`config.mk`:
```
export PLATFORM = asap7
export DESIGN_NAME = write_buffer
export DESIGN_NICKNAME = d
export VERILOG_FILES = /design/src/rtl/wb_pkg.sv /design/src/rtl/wb_fifo.sv /design/src/rtl/write_buffer.sv
export SDC_FILE = /design/constraint.sdc
export NUM_CORES = 1
export LEC_CHECK = 0
export BUFFER_PORTS_ARGS = -buffer_cell BUFx4_ASAP7_75t_R
export CORE_MARGIN = 1.5
export CORE_UTILIZATION = 55
export CORNER = TC
export DETAILED_ROUTE_END_ITERATION = 6
export PLACE_DENSITY = 0.87
export SYNTH_ARGS = -nofsm -noshare
export SYNTH_HDL_FRONTEND = slang
export SYNTH_SLANG_ARGS = --single-unit
```
`constraint.sdc`:
```
# times in ps, capacitances in fF
create_clock -name clk -period 340 [get_ports clk]
set_input_delay 17 -clock clk [delete_from_list [all_inputs] [get_ports clk]]
set_output_delay 17 -clock clk [all_outputs]
set_load 1 [all_outputs]
```
`src/rtl/wb_pkg.sv`:
```
// Shared types and constants for the write buffer.
//   wb_state_t       : controller states (IDLE, DRAIN, READ)
//   wb_entry_t       : one buffered store {addr, data} at the default widths
//   WB_DEPTH_DEFAULT : default number of store entries
package wb_pkg;

    localparam int unsigned WB_DEPTH_DEFAULT = 4;
    localparam int unsigned WB_ADDR_W        = 32;
    localparam int unsigned WB_DATA_W        = 32;

    typedef enum logic [1:0] {
        IDLE  = 2'd0,
        DRAIN = 2'd1,
        READ  = 2'd2
    } wb_state_t;

    typedef struct packed {
        logic [WB_ADDR_W-1:0] addr;
        logic [WB_DATA_W-1:0] data;
    } wb_entry_t;

endpackage

```
`src/rtl/wb_fifo.sv`:
```
// Circular store buffer for write_buffer.
//   clk, reset    : clock, asynchronous active-high reset (pointers/count only)
//   push, push_data : enqueue one entry (ignored when full)
//   pop           : dequeue the head entry (ignored when empty)
//   head          : oldest entry
//   count, full, empty : occupancy
//   entries_flat, valid_mask : age-ordered view (index 0 = oldest), only
//                   present when WB_READ_BYPASS_EN is defined
module wb_fifo
    import wb_pkg::*;
#(
    parameter int unsigned DEPTH = WB_DEPTH_DEFAULT,
    parameter int unsigned W     = 64
) (
    input  logic                   clk,
    input  logic                   reset,
    input  logic                   push,
    input  logic [W-1:0]           push_data,
    input  logic                   pop,
    output logic [W-1:0]           head,
    output logic [$clog2(DEPTH):0] count,
    output logic                   full,
    output logic                   empty
`ifdef WB_READ_BYPASS_EN
    ,
    output logic [DEPTH*W-1:0]     entries_flat,
    output logic [DEPTH-1:0]       valid_mask
`endif
);

    localparam int unsigned PW = $clog2(DEPTH);
    localparam int unsigned CW = PW + 1;

    logic [W-1:0]  mem_q [DEPTH];
    logic [PW-1:0] wr_ptr_q, wr_ptr_d;
    logic [PW-1:0] rd_ptr_q, rd_ptr_d;
    logic [CW-1:0] count_q, count_d;
    logic          push_en, pop_en;

    assign full    = (count_q == CW'(DEPTH));
    assign empty   = (count_q == '0);
    assign count   = count_q;
    assign head    = mem_q[rd_ptr_q];
    assign push_en = push && !full;
    assign pop_en  = pop && !empty;

    // DEPTH is a power of two, so pointer overflow is the modulo wrap.
    always_comb begin
        wr_ptr_d = push_en ? wr_ptr_q + PW'(1) : wr_ptr_q;
        rd_ptr_d = pop_en  ? rd_ptr_q + PW'(1) : rd_ptr_q;
        count_d  = count_q;
        unique case ({push_en, pop_en})
            2'b10:   count_d = count_q + CW'(1);
            2'b01:   count_d = count_q - CW'(1);
            default: count_d = count_q;
        endcase
    end

    always_ff @(posedge clk or posedge reset) begin
        if (reset) begin
            wr_ptr_q <= '0;
            rd_ptr_q <= '0;
            count_q  <= '0;
        end else begin
            wr_ptr_q <= wr_ptr_d;
            rd_ptr_q <= rd_ptr_d;
            count_q  <= count_d;
        end
    end

    always_ff @(posedge clk) begin
        if (push_en) begin
            mem_q[wr_ptr_q] <= push_data;
        end
    end

`ifdef WB_READ_BYPASS_EN
    always_comb begin
        entries_flat = '0;
        valid_mask   = '0;
        for (int unsigned i = 0; i < DEPTH; i++) begin
            entries_flat[i*W +: W] = mem_q[PW'(rd_ptr_q + PW'(i))];
            valid_mask[i]          = (CW'(i) < count_q);
        end
    end
`endif

endmodule

```
`src/rtl/write_buffer.sv`:
```
// Write buffer between the data cache memory port and main memory.
// Buffers write-through stores in a FIFO and drains them in order; services
// refill reads one word per beat. Build option WB_READ_BYPASS_EN gives reads
// priority over draining and forwards the youngest matching buffered store;
// without it a read waits until every buffered store has drained.
//   clk, reset        : clock, asynchronous active-high reset
//   c_read, c_write, c_addr, c_wdata : cache request
//   c_rdata, c_ready  : cache response (write accept / read data)
//   m_read, m_write, m_addr, m_wdata : registered memory request
//   m_rdata, m_ready  : memory response
//   wb_full, wb_empty : buffer occupancy flags
module write_buffer
    import wb_pkg::*;
#(
    parameter int unsigned DEPTH  = WB_DEPTH_DEFAULT,
    parameter int unsigned ADDR_W = 32,
    parameter int unsigned DATA_W = 32
) (
    input  logic              clk,
    input  logic              reset,
    input  logic              c_read,
    input  logic              c_write,
    input  logic [ADDR_W-1:0] c_addr,
    input  logic [DATA_W-1:0] c_wdata,
    output logic [DATA_W-1:0] c_rdata,
    output logic              c_ready,
    output logic              m_read,
    output logic              m_write,
    output logic [ADDR_W-1:0] m_addr,
    output logic [DATA_W-1:0] m_wdata,
    input  logic [DATA_W-1:0] m_rdata,
    input  logic              m_ready,
    output logic              wb_full,
    output logic              wb_empty
);

    localparam int unsigned EW = ADDR_W + DATA_W;
    localparam int unsigned CW = $clog2(DEPTH) + 1;

    wb_state_t         state_q, state_d;
    logic              m_read_q, m_read_d;
    logic              m_write_q, m_write_d;
    logic [ADDR_W-1:0] m_addr_q, m_addr_d;
    logic [DATA_W-1:0] m_wdata_q, m_wdata_d;

    logic [EW-1:0]     fifo_head;
    logic [CW-1:0]     fifo_count;
    logic              fifo_full, fifo_empty;
    logic              push, pop;
    logic              read_req, read_done, byp_ret;

`ifdef WB_READ_BYPASS_EN
    logic [DEPTH*EW-1:0] fifo_entries;
    logic [DEPTH-1:0]    fifo_valid;
    logic                byp_hit;
    logic [DATA_W-1:0]   byp_data;
`endif

    wb_fifo #(
        .DEPTH (DEPTH),
        .W     (EW)
    ) u_fifo (
        .clk          (clk),
        .reset        (reset),
        .push         (push),
        .push_data    ({c_addr, c_wdata}),
        .pop          (pop),
        .head         (fifo_head),
        .count        (fifo_count),
        .full         (fifo_full),
        .empty        (fifo_empty)
`ifdef WB_READ_BYPASS_EN
        ,
        .entries_flat (fifo_entries),
        .valid_mask   (fifo_valid)
`endif
    );

    // Full blocks the write outright, even if a drain frees a slot this cycle.
    assign push     = c_write && !fifo_full;
    // A simultaneous write wins; the read is held until the write is gone.
    assign read_req = c_read && !c_write;

    assign wb_full  = (fifo_count == CW'(DEPTH));
    assign wb_empty = (fifo_count == '0);

`ifdef WB_READ_BYPASS_EN
    // Scan oldest to youngest so the last match (youngest store) wins.
    always_comb begin
        byp_hit  = 1'b0;
        byp_data = '0;
        for (int unsigned i = 0; i < DEPTH; i++) begin
            if (fifo_valid[i] && (fifo_entries[i*EW+DATA_W +: ADDR_W] == c_addr)) begin
                byp_hit  = 1'b1;
                byp_data = fifo_entries[i*EW +: DATA_W];
            end
        end
    end
`endif

    always_comb begin
        state_d   = state_q;
        m_read_d  = m_read_q;
        m_write_d = m_write_q;
        m_addr_d  = m_addr_q;
        m_wdata_d = m_wdata_q;
        pop       = 1'b0;
        read_done = 1'b0;
        byp_ret   = 1'b0;
        unique case (state_q)
            IDLE: begin
`ifdef WB_READ_BYPASS_EN
                if (read_req && byp_hit) begin
                    byp_ret = 1'b1;
                end else if (read_req) begin
                    state_d  = READ;
                    m_read_d = 1'b1;
                    m_addr_d = c_addr;
                end else if (!fifo_empty) begin
                    state_d   = DRAIN;
                    m_write_d = 1'b1;
                    m_addr_d  = fifo_head[EW-1:DATA_W];
                    m_wdata_d = fifo_head[DATA_W-1:0];
                end
`else
                if (!fifo_empty) begin
                    state_d   = DRAIN;
                    m_write_d = 1'b1;
                    m_addr_d  = fifo_head[EW-1:DATA_W];
                    m_wdata_d = fifo_head[DATA_W-1:0];
                end else if (read_req) begin
                    state_d  = READ;
                    m_read_d = 1'b1;
                    m_addr_d = c_addr;
                end
`endif
            end
            DRAIN: begin
                if (m_ready) begin
                    pop       = 1'b1;
                    m_write_d = 1'b0;
                    state_d   = IDLE;
                end
            end
            READ: begin
                if (m_ready) begin
                    read_done = 1'b1;
                    m_read_d  = 1'b0;
                    state_d   = IDLE;
                end
            end
            default: begin
                state_d   = IDLE;
                m_read_d  = 1'b0;
                m_write_d = 1'b0;
            end
        endcase
    end

    always_comb begin
        c_ready = push || read_done;
        c_rdata = read_done ? m_rdata : '0;
`ifdef WB_READ_BYPASS_EN
        if (byp_ret) begin
            c_ready = 1'b1;
            c_rdata = byp_data;
        end
`endif
    end

    always_ff @(posedge clk or posedge reset) begin
        if (reset) begin
            state_q   <= IDLE;
            m_read_q  <= 1'b0;
            m_write_q <= 1'b0;
            m_addr_q  <= '0;
            m_wdata_q <= '0;
        end else begin
            state_q   <= state_d;
            m_read_q  <= m_read_d;
            m_write_q <= m_write_d;
            m_addr_q  <= m_addr_d;
            m_wdata_q <= m_wdata_d;
        end
    end

    assign m_read  = m_read_q;
    assign m_write = m_write_q;
    assign m_addr  = m_addr_q;
    assign m_wdata = m_wdata_q;

endmodule

```
==> impl_metrics.ini, run 1 <==
[clocking]
path_clk_slew_ps = 16
clockRootBuffer = BUFx4
clock_path_buffers = 3
clock-sinks = 331
cts_tree = built
cts_made_buffers = 39
clk_latency_ps = 98
ctsHtreeMaxLevel = 2

[timing]
hold_viol = 0
maxSlewHeadroom_pct = 15.1
drv_slew = 0
totalNegativeSetupSlack_ps = -55.0
skew_ps = 7.59
fmax_mhz = 2870
timing.hold.ws_ps = 4.27
finalSetupViolations = 8
setup_ws_ps = -8.20
fin_crit_ps = 348
period_share_pct = 102
rsz0062_at_grt = true
worst_slew_pin_slew_ps = 272

[outcome]
status = complete, but fails checks
failed_checks = setup timing

[power_and_ir_drop]
p_switching_uw = 2390
peakVddDrop_mv = 15.3
clockPowerShare_pct = 13.7
p_leak_uw = 0.231
power_density_nw_per_um2 = 24400
pwr-share-comb_pct = 48.5
pwr-share-seq_pct = 37.9
total_power_uw = 6830
power.internal_uw = 4450
swShare_pct = 34.9

[min_path]
min_to = u_fifo.mem_q[0][58]
holdPathStages = 5
min_path_type = input port to flop
hold_start = c_addr[26]

[setup_path]
crit_fanout = 166
r2r_end = m_wdata[13]
required_ps = 417
rr_startpoint = u_fifo.rd_ptr_q[1]
path_class = flop to flop
crit_path_end_kind = flop
reg2regPathDepth = 5
setup.worst_path.start_class = flop
cp.arrival_ps = 426
r2r_setup_slack_ps = -8

[layout]
insertedDiodeCount = 0
fin_cells = 2459
nNetsFinal = 2382
syn2layout_area_growth_pct = 22.8
drive_gt1_share_pct = 36.9

[global_routing]
grt-busiest-layer = M2
grt_max_degree = 167
use_m3_pct = 24.8
grt_usage_pct = 11.6
grt_remaining_overflow = 0
grt_pass1_vias = 16700
gr-usage-m4_pct = 2.82
use_m2_pct = 26.0
grt_pass1_wl_mm = 8.38

[synthesis]
yosysWarnings = 1
async_flop_share_pct = 22.7
yosysUniqueCellTypes = 33
synth_cells = 1785
avgSynthCellArea_um2 = 0.128
ys_ff_latch = 331
netlist_area_um2 = 228
synth_ff_type = DFFHQNx1
yosysSeqAreaShare_pct = 45.2

[place]
port_buffers = 201
gp_congestion = 0.564
dp_slack_ps = 34.4
place_inst = 2097
hpwl_mm = 3.15

[drt]
dr.pass1.iters = 6
vias = 18000
via_per_inst = 7.32
drc_errors = 0
initialDrtViolationCount = 474
drt_wl_total_mm = 5.33
wl_per_cell_um = 2.17
ant_nets = 0

[floorplanning]
dieArea_um2 = 545
die_w_um = 23.4
die_y_um = 23.4
start_util_pct = 56.2
rows = 74
core-area_um2 = 406
io_pins = 202

[job]
maxCapViolCount = 0
==> critical path: stages, from the launching register on <==
cell,delay [ps]
DFFASRHQNx1,76
BUFx24,46
NAND2x1,48
OA211x2,34
OR3x1,19
OA21x2,22
==> per-layer routing <==
layer / up-vias / routed length (um)
M7: - / 0
M3: 1389 / 2680
M2: 9571 / 1750
M5: 0 / 213
M1: 6814 / -
M4: 217 / 687
M6: 0 / 0
==> synth_stat cells, types with 2 or more instances <==
library cell / n / area, um2
NAND2x2: 2 / 0.292
BUFx2: 106 / 7.73
AND3x1: 130 / 11.4
NOR2x1: 163 / 14.3
NAND2x1: 132 / 11.5
DFFASRHQNx1: 75 / 28.4
AO221x1: 32 / 4.67
AO21x1: 224 / 19.6
AOI21x1: 64 / 7.46
BUFx12f: 2 / 0.525
DFFHQNx1: 256 / 74.6
AND4x2: 2 / 0.233
XNOR2x2: 7 / 1.12
BUFx6f: 4 / 0.583
OA211x2: 164 / 19.1
INVx1: 269 / 11.8
OA21x2: 35 / 3.57
BUFx3: 34 / 2.97
AO21x2: 2 / 0.204
AND2x2: 35 / 3.06
OR3x1: 35 / 3.06
==> worst max path at each step <==
stage	depth (start not counted)	slack, ps	start	to
finish	5	-8	u_fifo.rd_ptr_q[1]	m_wdata[13]
global route	5	0.1	state_q[0]	c_rdata[12]
CTS	4	5	u_fifo.count[0]	wb_empty
detailed placement	5	34	u_fifo.count[1]	u_fifo.mem_q[1][25]
global placement	5	39	u_fifo.count[1]	u_fifo.mem_q[1][25]
floorplan	7	69	u_fifo.count[0]	m_addr[10]
==> power groups by stage <==
stage | registers (uW) | logic [uW] | clock network (uW)
floorplan | 2570 | 2630 | 0
global placement | 2620 | 3000 | 0
detailed placement | 2630 | 3050 | 0
CTS | 2590 | 3250 | 931
global route | 2620 | 3460 | 972
finish | 2590 | 3310 | 934
==> cell usage in the layout, fill, tap and decap left out, drive strengths merged, types with 7 or more instances in the layout <==
| master | Yosys | layout |
|---|---|---|
| AND2 | 35 | 35 |
| AND3 | 130 | 130 |
| AO21 | 226 | 226 |
| AO221 | 32 | 32 |
| AOI21 | 64 | 64 |
| BUF | 146 | 596 |
| DFFASRHQN | 75 | 75 |
| DFFHQN | 256 | 256 |
| INV | 270 | 272 |
| NAND2 | 134 | 134 |
| NOR2 | 164 | 164 |
| OA21 | 35 | 35 |
| OA211 | 164 | 164 |
| OR3 | 35 | 35 |
| TIEHI | 1 | 75 |
| XNOR2 | 7 | 7 |
==> stage by stage <==
stage	area [um2]	utilization, %
floorplan	231	-
global placement	249	61.3
detailed placement	249	61.3
CTS	278	68.6
global route	280	69.0
finish	280	69.0
==> sequential cells by signal, indices dropped and copies added, names as in the netlist <==
register and cells:
u_fifo.rd_ptr_q 2, u_fifo.wr_ptr_q 2, state_q 2, m_wdata 32
m_read 1, m_addr 32, m_write 1, u_fifo.count 3
u_fifo.mem_q 256
==> cell families after synthesis <==
family | after synthesis | synth area share (%)
compound gates | 523 | 24.1
xor+xnor | 7 | 0.493
simple gates | 507 | 19.8
buf+inv | 416 | 10.4
other cells | 1 | 0.0192
flops | 331 | 45.2
==> area by class of cell <==
type                       instances  area [um2]
fill                            1939         126
tap                              148        4.32
clock buffer                      69        9.68
inverter                         270        11.9
clock inverter                     2       0.175
sequential                       331         103
multi-input combinational       1037         101
tie                               75        3.28
timing repair buffer             527        46.4
==> repair_timing <==
item | CTS | global route
gates resized for setup | 1 | 2
hold endpoints to repair | 368 | 19
setup buffers | 3 | 2
gates cloned | 0 | 0
setup endpoints to repair | 34 | 34
hold buffers | 267 | 19
No activity file was read; power rests on OpenSTA's default activity.
==> inputs of run 2 (changes only) <==
--- a/config.mk
+++ b/config.mk
@@ -13,4 +13,6 @@
 export PLACE_DENSITY = 0.87
 export SYNTH_ARGS = -nofsm -noshare
 export SYNTH_HDL_FRONTEND = slang
+export SYNTH_HIERARCHICAL = 1
+export SYNTH_MINIMUM_KEEP_SIZE = 0
 export SYNTH_SLANG_ARGS = --single-unit
==> run 2 against run 1 <==
Effect of this change: the flow still finishes with violations (setup timing); non-clock buffer count is 30 higher; critical endpoint is now m_addr[7]; design area rose by 0.73%; sequential power about the same; critical path type unchanged; largest cell class unchanged; worst setup slack better by 3.8 ps; global-route usage down 0.66 points; count of clock-buffer cells in the layout rose by 3; total power increased by 4.6%; largest power group unchanged.
==> impl_metrics.ini, run 2 <==
[layout]
n_fill_cell = 1863
top_register = u_fifo/mem_q
drive_gt1_share_pct = 41.3
syn2layout_area_growth_pct = 23.4
final_common_cell = BUFx2
seqCellArea_um2 = 103
fin_area_um2 = 282
nNetsFinal = 2424
multi_input_area_um2 = 102
largest_reg_flops = 256
layout_common_cells = 328 x BUFx2, 296 x AO21x1, 256 x DFFHQNx1
insertedDiodeCount = 0

[setup_path]
setup.worst_path.start_class = flop
cpMostUsedCell = AO21x1
required_ps = 421
crit_path_end_kind = flop
crit_fanout = 103
path_cells = BUFx24 -> NAND2x1 -> OA211x2 -> AO21x1 -> AO21x1 -> OR3x1 -> OA21x2
cpPeakStageDelay_ps = 74
path_delay_family = compound AO/OA/AOI/OAI gates
cp_num_buf_inv = 1
cp.arrival_ps = 425
path_class = flop to flop
slowest_stage = DFFASRHQNx1

[floorplanning]
io_pins = 202
die_y_um = 23.4
die_w_um = 23.4
dieArea_um2 = 547
core-area_um2 = 412
start_util_pct = 55.4
rows = 75

[synthesis]
yosysSeqAreaShare_pct = 45.1
yosysUniqueCellTypes = 28
synth_cells = 1784
avgSynthCellArea_um2 = 0.128
async_flop_share_pct = 22.7
netlist_area_um2 = 228
ys_ff_latch = 331
synth_ff_type = DFFHQNx1
synthTopCellsByCount = 296 x AO21x1, 256 x DFFHQNx1, 211 x INVx1
synth.area.top_cells = DFFHQNx1 33%, DFFASRHQNx1 12%, AO21x1 11%
yosysTopAreaCell = DFFHQNx1
yosysWarnings = 33
yosysMostFrequentCell = AO21x1
synth_top_cell_area_share_pct = 32.7

[power_and_ir_drop]
pwr-share-comb_pct = 50.1
power.internal_uw = 4750
power_density_nw_per_um2 = 25300
pwr-share-seq_pct = 36.4
clockPowerShare_pct = 13.4
peakVddDrop_mv = 8.49
p_switching_uw = 2390
swShare_pct = 33.5
p_leak_uw = 0.237

[place]
dpl-instance-area_um2 = 248
hpwl_mm = 3.08
port_buffers = 201
gp_congestion = 0.548

[timing]
rsz0062_at_grt = false
fin_crit_ps = 344
period_share_pct = 101
skew_ps = 6.78
fmax_mhz = 2900
totalNegativeSetupSlack_ps = -14.3
setup_ws_ps = -4.41
drv_slew = 0
hold_viol = 0
maxSlewHeadroom_pct = 39.1
finalSetupViolations = 5
worst_slew_pin_slew_ps = 195

[min_path]
min_path_type = input port to flop

[drt]
drt_wl_total_mm = 5.14
via_per_inst = 6.88
initialDrtViolationCount = 434
dr.pass1.iters = 4
drc_errors = 0
vias = 17200
ant_nets = 0
wl_per_cell_um = 2.05

[global_routing]
grt_usage_pct = 11.0
grt_remaining_overflow = 0
grt_max_degree = 104
grt_pass1_wl_mm = 8.11
grt_pass1_vias = 16400

[clocking]
ctsHtreeMaxLevel = 2
clock_path_buffers = 3
clock-sinks = 331
clk_latency_ps = 99
clockRootBuffer = BUFx4
cts_made_buffers = 40
path_clk_slew_ps = 16
cts_tree = built

[job]
maxCapViolCount = 0

[outcome]
status = complete, but fails checks
failed_checks = setup timing
## run 2: stage by stage
stage	hold WS, ps	std cells	power (uW)	worst slack (ps)	util (%)
after detailed placement	45.5	2114	5980	5.76	60.2
after global placement	44.5	2114	5930	14.2	60.2
after global routing	0.0412	2503	7380	3.43	68.4
final	4.60	2503	7150	-4.41	68.4
after CTS	0.0163	2472	7100	1.52	67.8
after floorplan	10.6	1857	5560	34.5	-
## run 2: kinds of logic after synthesis
family	share of synthesized area, %
buf+inv	10.0
compound gates	23.8
simple gates	20.7
xor+xnor	0.281
other cells	0.0383
flops	45.1
## run 2: final timing paths
kind / from / cells after the start / endpoint / slack (ps)
min in group asynchronous: reset / 7 / u_fifo/wr_ptr_q[0] / 24
worst max-delay path: u_fifo/rd_ptr_q[0] / 7 / m_addr[7] / -4
worst min-delay path: c_write / 5 / u_fifo/wr_ptr_q[0] / 5
max in group asynchronous: reset / 7 / m_addr[15] / 211
worst min register to register: u_fifo/mem_q[1][1] / 2 / u_fifo/mem_q[1][1] / 66
worst max register to register: u_fifo/rd_ptr_q[0] / 7 / m_addr[7] / -4
## run 2: routing by layer
layer	wire, um	part of all wire (%)	track usage, %
M7	0	0	0
M6	0	0	0
M5	185	3.6	2.56
M4	540	10	2.80
M3	2580	50	23.1
M2	1840	36	24.9
## run 2: what timing repair did
item,in CTS,in global routing
hold buffers,282,29
gates resized for setup,2,9
gates cloned,0,1
hold endpoints to repair,293,57
endpoints found under the setup margin,36,91
setup buffers,4,1
pin swaps,0,1
## run 2: area by class of cell
class                      instances  area share, %
inverter                         212           3.31
clock buffer                      72           3.64
tie                               75           1.16
multi-input combinational       1106           36.3
timing repair buffer             557           17.4
tap                              150           1.55
sequential                       331           36.6
## run 2: power by group through the flow
| stage | Clock (uW) | Combinational, uW | Sequential (uW) |
|---|---|---|---|
| after floorplan | 0 | 2960 | 2600 |
| after global placement | 0 | 3290 | 2630 |
| after detailed placement | 0 | 3330 | 2640 |
| after CTS | 964 | 3540 | 2600 |
| after global routing | 1010 | 3740 | 2630 |
| final | 961 | 3580 | 2600 |
## run 2: worst register-to-register path: stages (launching register included)
cell and delay [ps]:
DFFASRHQNx1 74, BUFx24 42, NAND2x1 101, OA211x2 35
AO21x1 18, AO21x1 19, OR3x1 17, OA21x2 22
==> inputs of run 3 (changes only) <==
==> constraint.sdc (replaced) <==
# times in ps, capacitances in fF
create_clock -name clk -period 320 [get_ports clk]
set_input_delay 16 -clock clk [delete_from_list [all_inputs] [get_ports clk]]
set_output_delay 16 -clock clk [all_outputs]
set_load 1 [all_outputs]
==> run 3 against run 2 <==
Effect of this change: the flow still finishes with violations (setup timing); global-route usage rose by 0.40 points; clock power rose by 14%; largest cell class is now multi-input combinational cells; utilization rose by 2.9 points; wire length rose by 10%; total power rose by 12%; critical path depth rose by 1; register-to-register slack got worse by 27 ps.
==> impl_metrics.ini, run 3 (synthesis gave the netlist of run 2 again) <==
[drt]
wl_per_cell_um = 2.22
initialDrtViolationCount = 424
drt_wl_total_mm = 5.67
vias = 18300
via_per_inst = 7.14
dr.pass1.iters = 4
drc_errors = 0
ant_nets = 0

[layout]
syn2layout_area_growth_pct = 28.7
insertedDiodeCount = 0
nNetsFinal = 2476
largest_reg_flops = 256
n_fill_cell = 1780
drive_gt1_share_pct = 44.1
final_common_cell = BUFx2
top_register = u_fifo/mem_q
layout_common_cells = 321 x BUFx2, 296 x AO21x1, 256 x DFFHQNx1

[timing]
hold_viol = 0
rsz0062_at_grt = true
fin_crit_ps = 352
drv_slew = 0
period_share_pct = 110
fmax_mhz = 2840
maxSlewHeadroom_pct = 37.3
finalSetupViolations = 56
setup_ws_ps = -31.7
skew_ps = 8.36
worst_slew_pin_slew_ps = 201

[setup_path]
crit_path_end_kind = flop
path_cells = BUFx3 -> BUFx3 -> AND3x2 -> BUFx3 -> OR2x2 -> BUFx12f -> NAND2x2 -> OA21x2
rr_startpoint = u_fifo/count[0]
setup.worst_path.start_class = flop
slowest_stage = DFFASRHQNx1
cpPeakStageDelay_ps = 62
path_class = flop to flop
r2r_end = m_wdata[0]
required_ps = 400
r2r_setup_slack_ps = -32
crit_fanout = 64
cp.arrival_ps = 432
cpMostUsedCell = BUFx3
reg2regPathDepth = 8

[outcome]
failed_checks = setup timing
status = complete, but fails checks

[clocking]
cts_made_buffers = 41
ctsHtreeMaxLevel = 2
clockRootBuffer = BUFx4
clk_latency_ps = 102
cts_tree = built
clock_path_buffers = 3
path_clk_slew_ps = 16
clock-sinks = 331

[floorplanning]
die_w_um = 23.4
dieArea_um2 = 547
die_y_um = 23.4
rows = 75
core-area_um2 = 412
io_pins = 202
start_util_pct = 55.4

[min_path]
min_path_type = input port to flop
hold_start = c_addr[3]
min_to = u_fifo/mem_q[3][35]
holdPathStages = 5

[place]
gp_congestion = 0.571
hpwl_mm = 3.17
dp_slack_ps = 15.6
port_buffers = 201

[power_and_ir_drop]
total_power_uw = 7980
p_switching_uw = 2700
pwr-share-comb_pct = 51.2
pwr-share-seq_pct = 35.0
power_density_nw_per_um2 = 27100
swShare_pct = 33.8
clockPowerShare_pct = 13.8
power.internal_uw = 5280
p_leak_uw = 0.260
peakVddDrop_mv = 10.8

[global_routing]
grt_remaining_overflow = 0
grt_pass1_vias = 17000
grt_max_degree = 103
grt_usage_pct = 11.4
grt_pass1_wl_mm = 8.40

[job]
maxCapViolCount = 0
==> run 3: changes by cell type in the layout (fill, tap and decap cells not counted), moves of 12 or more <==
cell,before,now
BUFx3,21,44
NAND2x1,162,150
BUFx8,36,48
NAND2x2,4,16
NOR2x2,1,23
NOR2x1,197,175
BUFx6f,15,28
==> run 3: area by class of cell <==
| class | count | area [um2] | area share (%) |
|---|---|---|---|
| clock buffer | 70 | 10.8 | 3.67 |
| inverter | 212 | 9.36 | 3.18 |
| timing repair buffer | 608 | 57.7 | 19.6 |
| tie | 75 | 3.28 | 1.12 |
| sequential | 331 | 103 | 35.1 |
| clock inverter | 6 | 0.481 | 0.164 |
| multi-input combinational | 1106 | 105 | 35.7 |
| tap | 150 | 4.37 | 1.49 |
==> run 3: critical path: cells and delay by family, from the launching register on <==
kind | cells | cell delay, ps
AOI/OAI and AO/OA | 1 | 27
and+or+nand+nor | 3 | 87
DFF | 1 | 62
buffers and inverters | 4 | 92
==> run 3: routing by layer <==
metal / track usage (%) / up-vias / wire length, um
M3: 24.1 / 1435 / 2870
M1: - / 6889 / -
M4: 2.67 / 238 / 665
M2: 25.6 / 9700 / 1940
M5: 2.88 / 0 / 194
M7: 0 / - / 0
M6: 0 / 0 / 0
==> run 3: what timing repair did <==
action,in CTS,in global routing
gates cloned,1,12
hold buffers,326,4
endpoints found under the hold margin,293,8
endpoints found under the setup margin,33,112
setup buffers,3,25
resized for setup,7,73
pin swaps,1,6
==> run 3: power by group through the flow <==
stage | Clock [uW] | Sequential [uW] | Combinational, uW
2_1_floorplan | 0 | 2760 | 3150
3_3_place_gp | 0 | 2800 | 3550
3_5_place_dp | 0 | 2810 | 3600
4_1_cts | 1090 | 2760 | 3840
5_1_grt | 1140 | 2820 | 4250
6_report | 1100 | 2790 | 4080
==> run 3: how the worst max path moves through the flow <==
stage	from	endpoint	slack, ps	cells past startpoint
6_report	u_fifo/count[0]	m_wdata[0]	-32	8
4_1_cts	u_fifo/count[2]	c_ready	-3	5
2_1_floorplan	u_fifo/count[0]	u_fifo/mem_q[0][0]	14	8
3_5_place_dp	u_fifo/count[0]	m_wdata[12]	16	7
5_1_grt	u_fifo/count[0]	m_wdata[7]	-28	8
3_3_place_gp	u_fifo/count[0]	m_wdata[11]	20	7
==> run 3: per-stage QoR <==
stage	cells	setup TNS (ps)	hold WS, ps	utilization (%)	area [um2]
floorplan	1857	0	9.58	-	232
global placement	2125	0	42.9	60.6	250
global route	2558	-848	0.0578	71.3	294
detailed placement	2125	0	43.2	60.6	250
CTS	2531	-3.40	0.288	69.3	286
finish	2558	-590	5.83	71.3	294
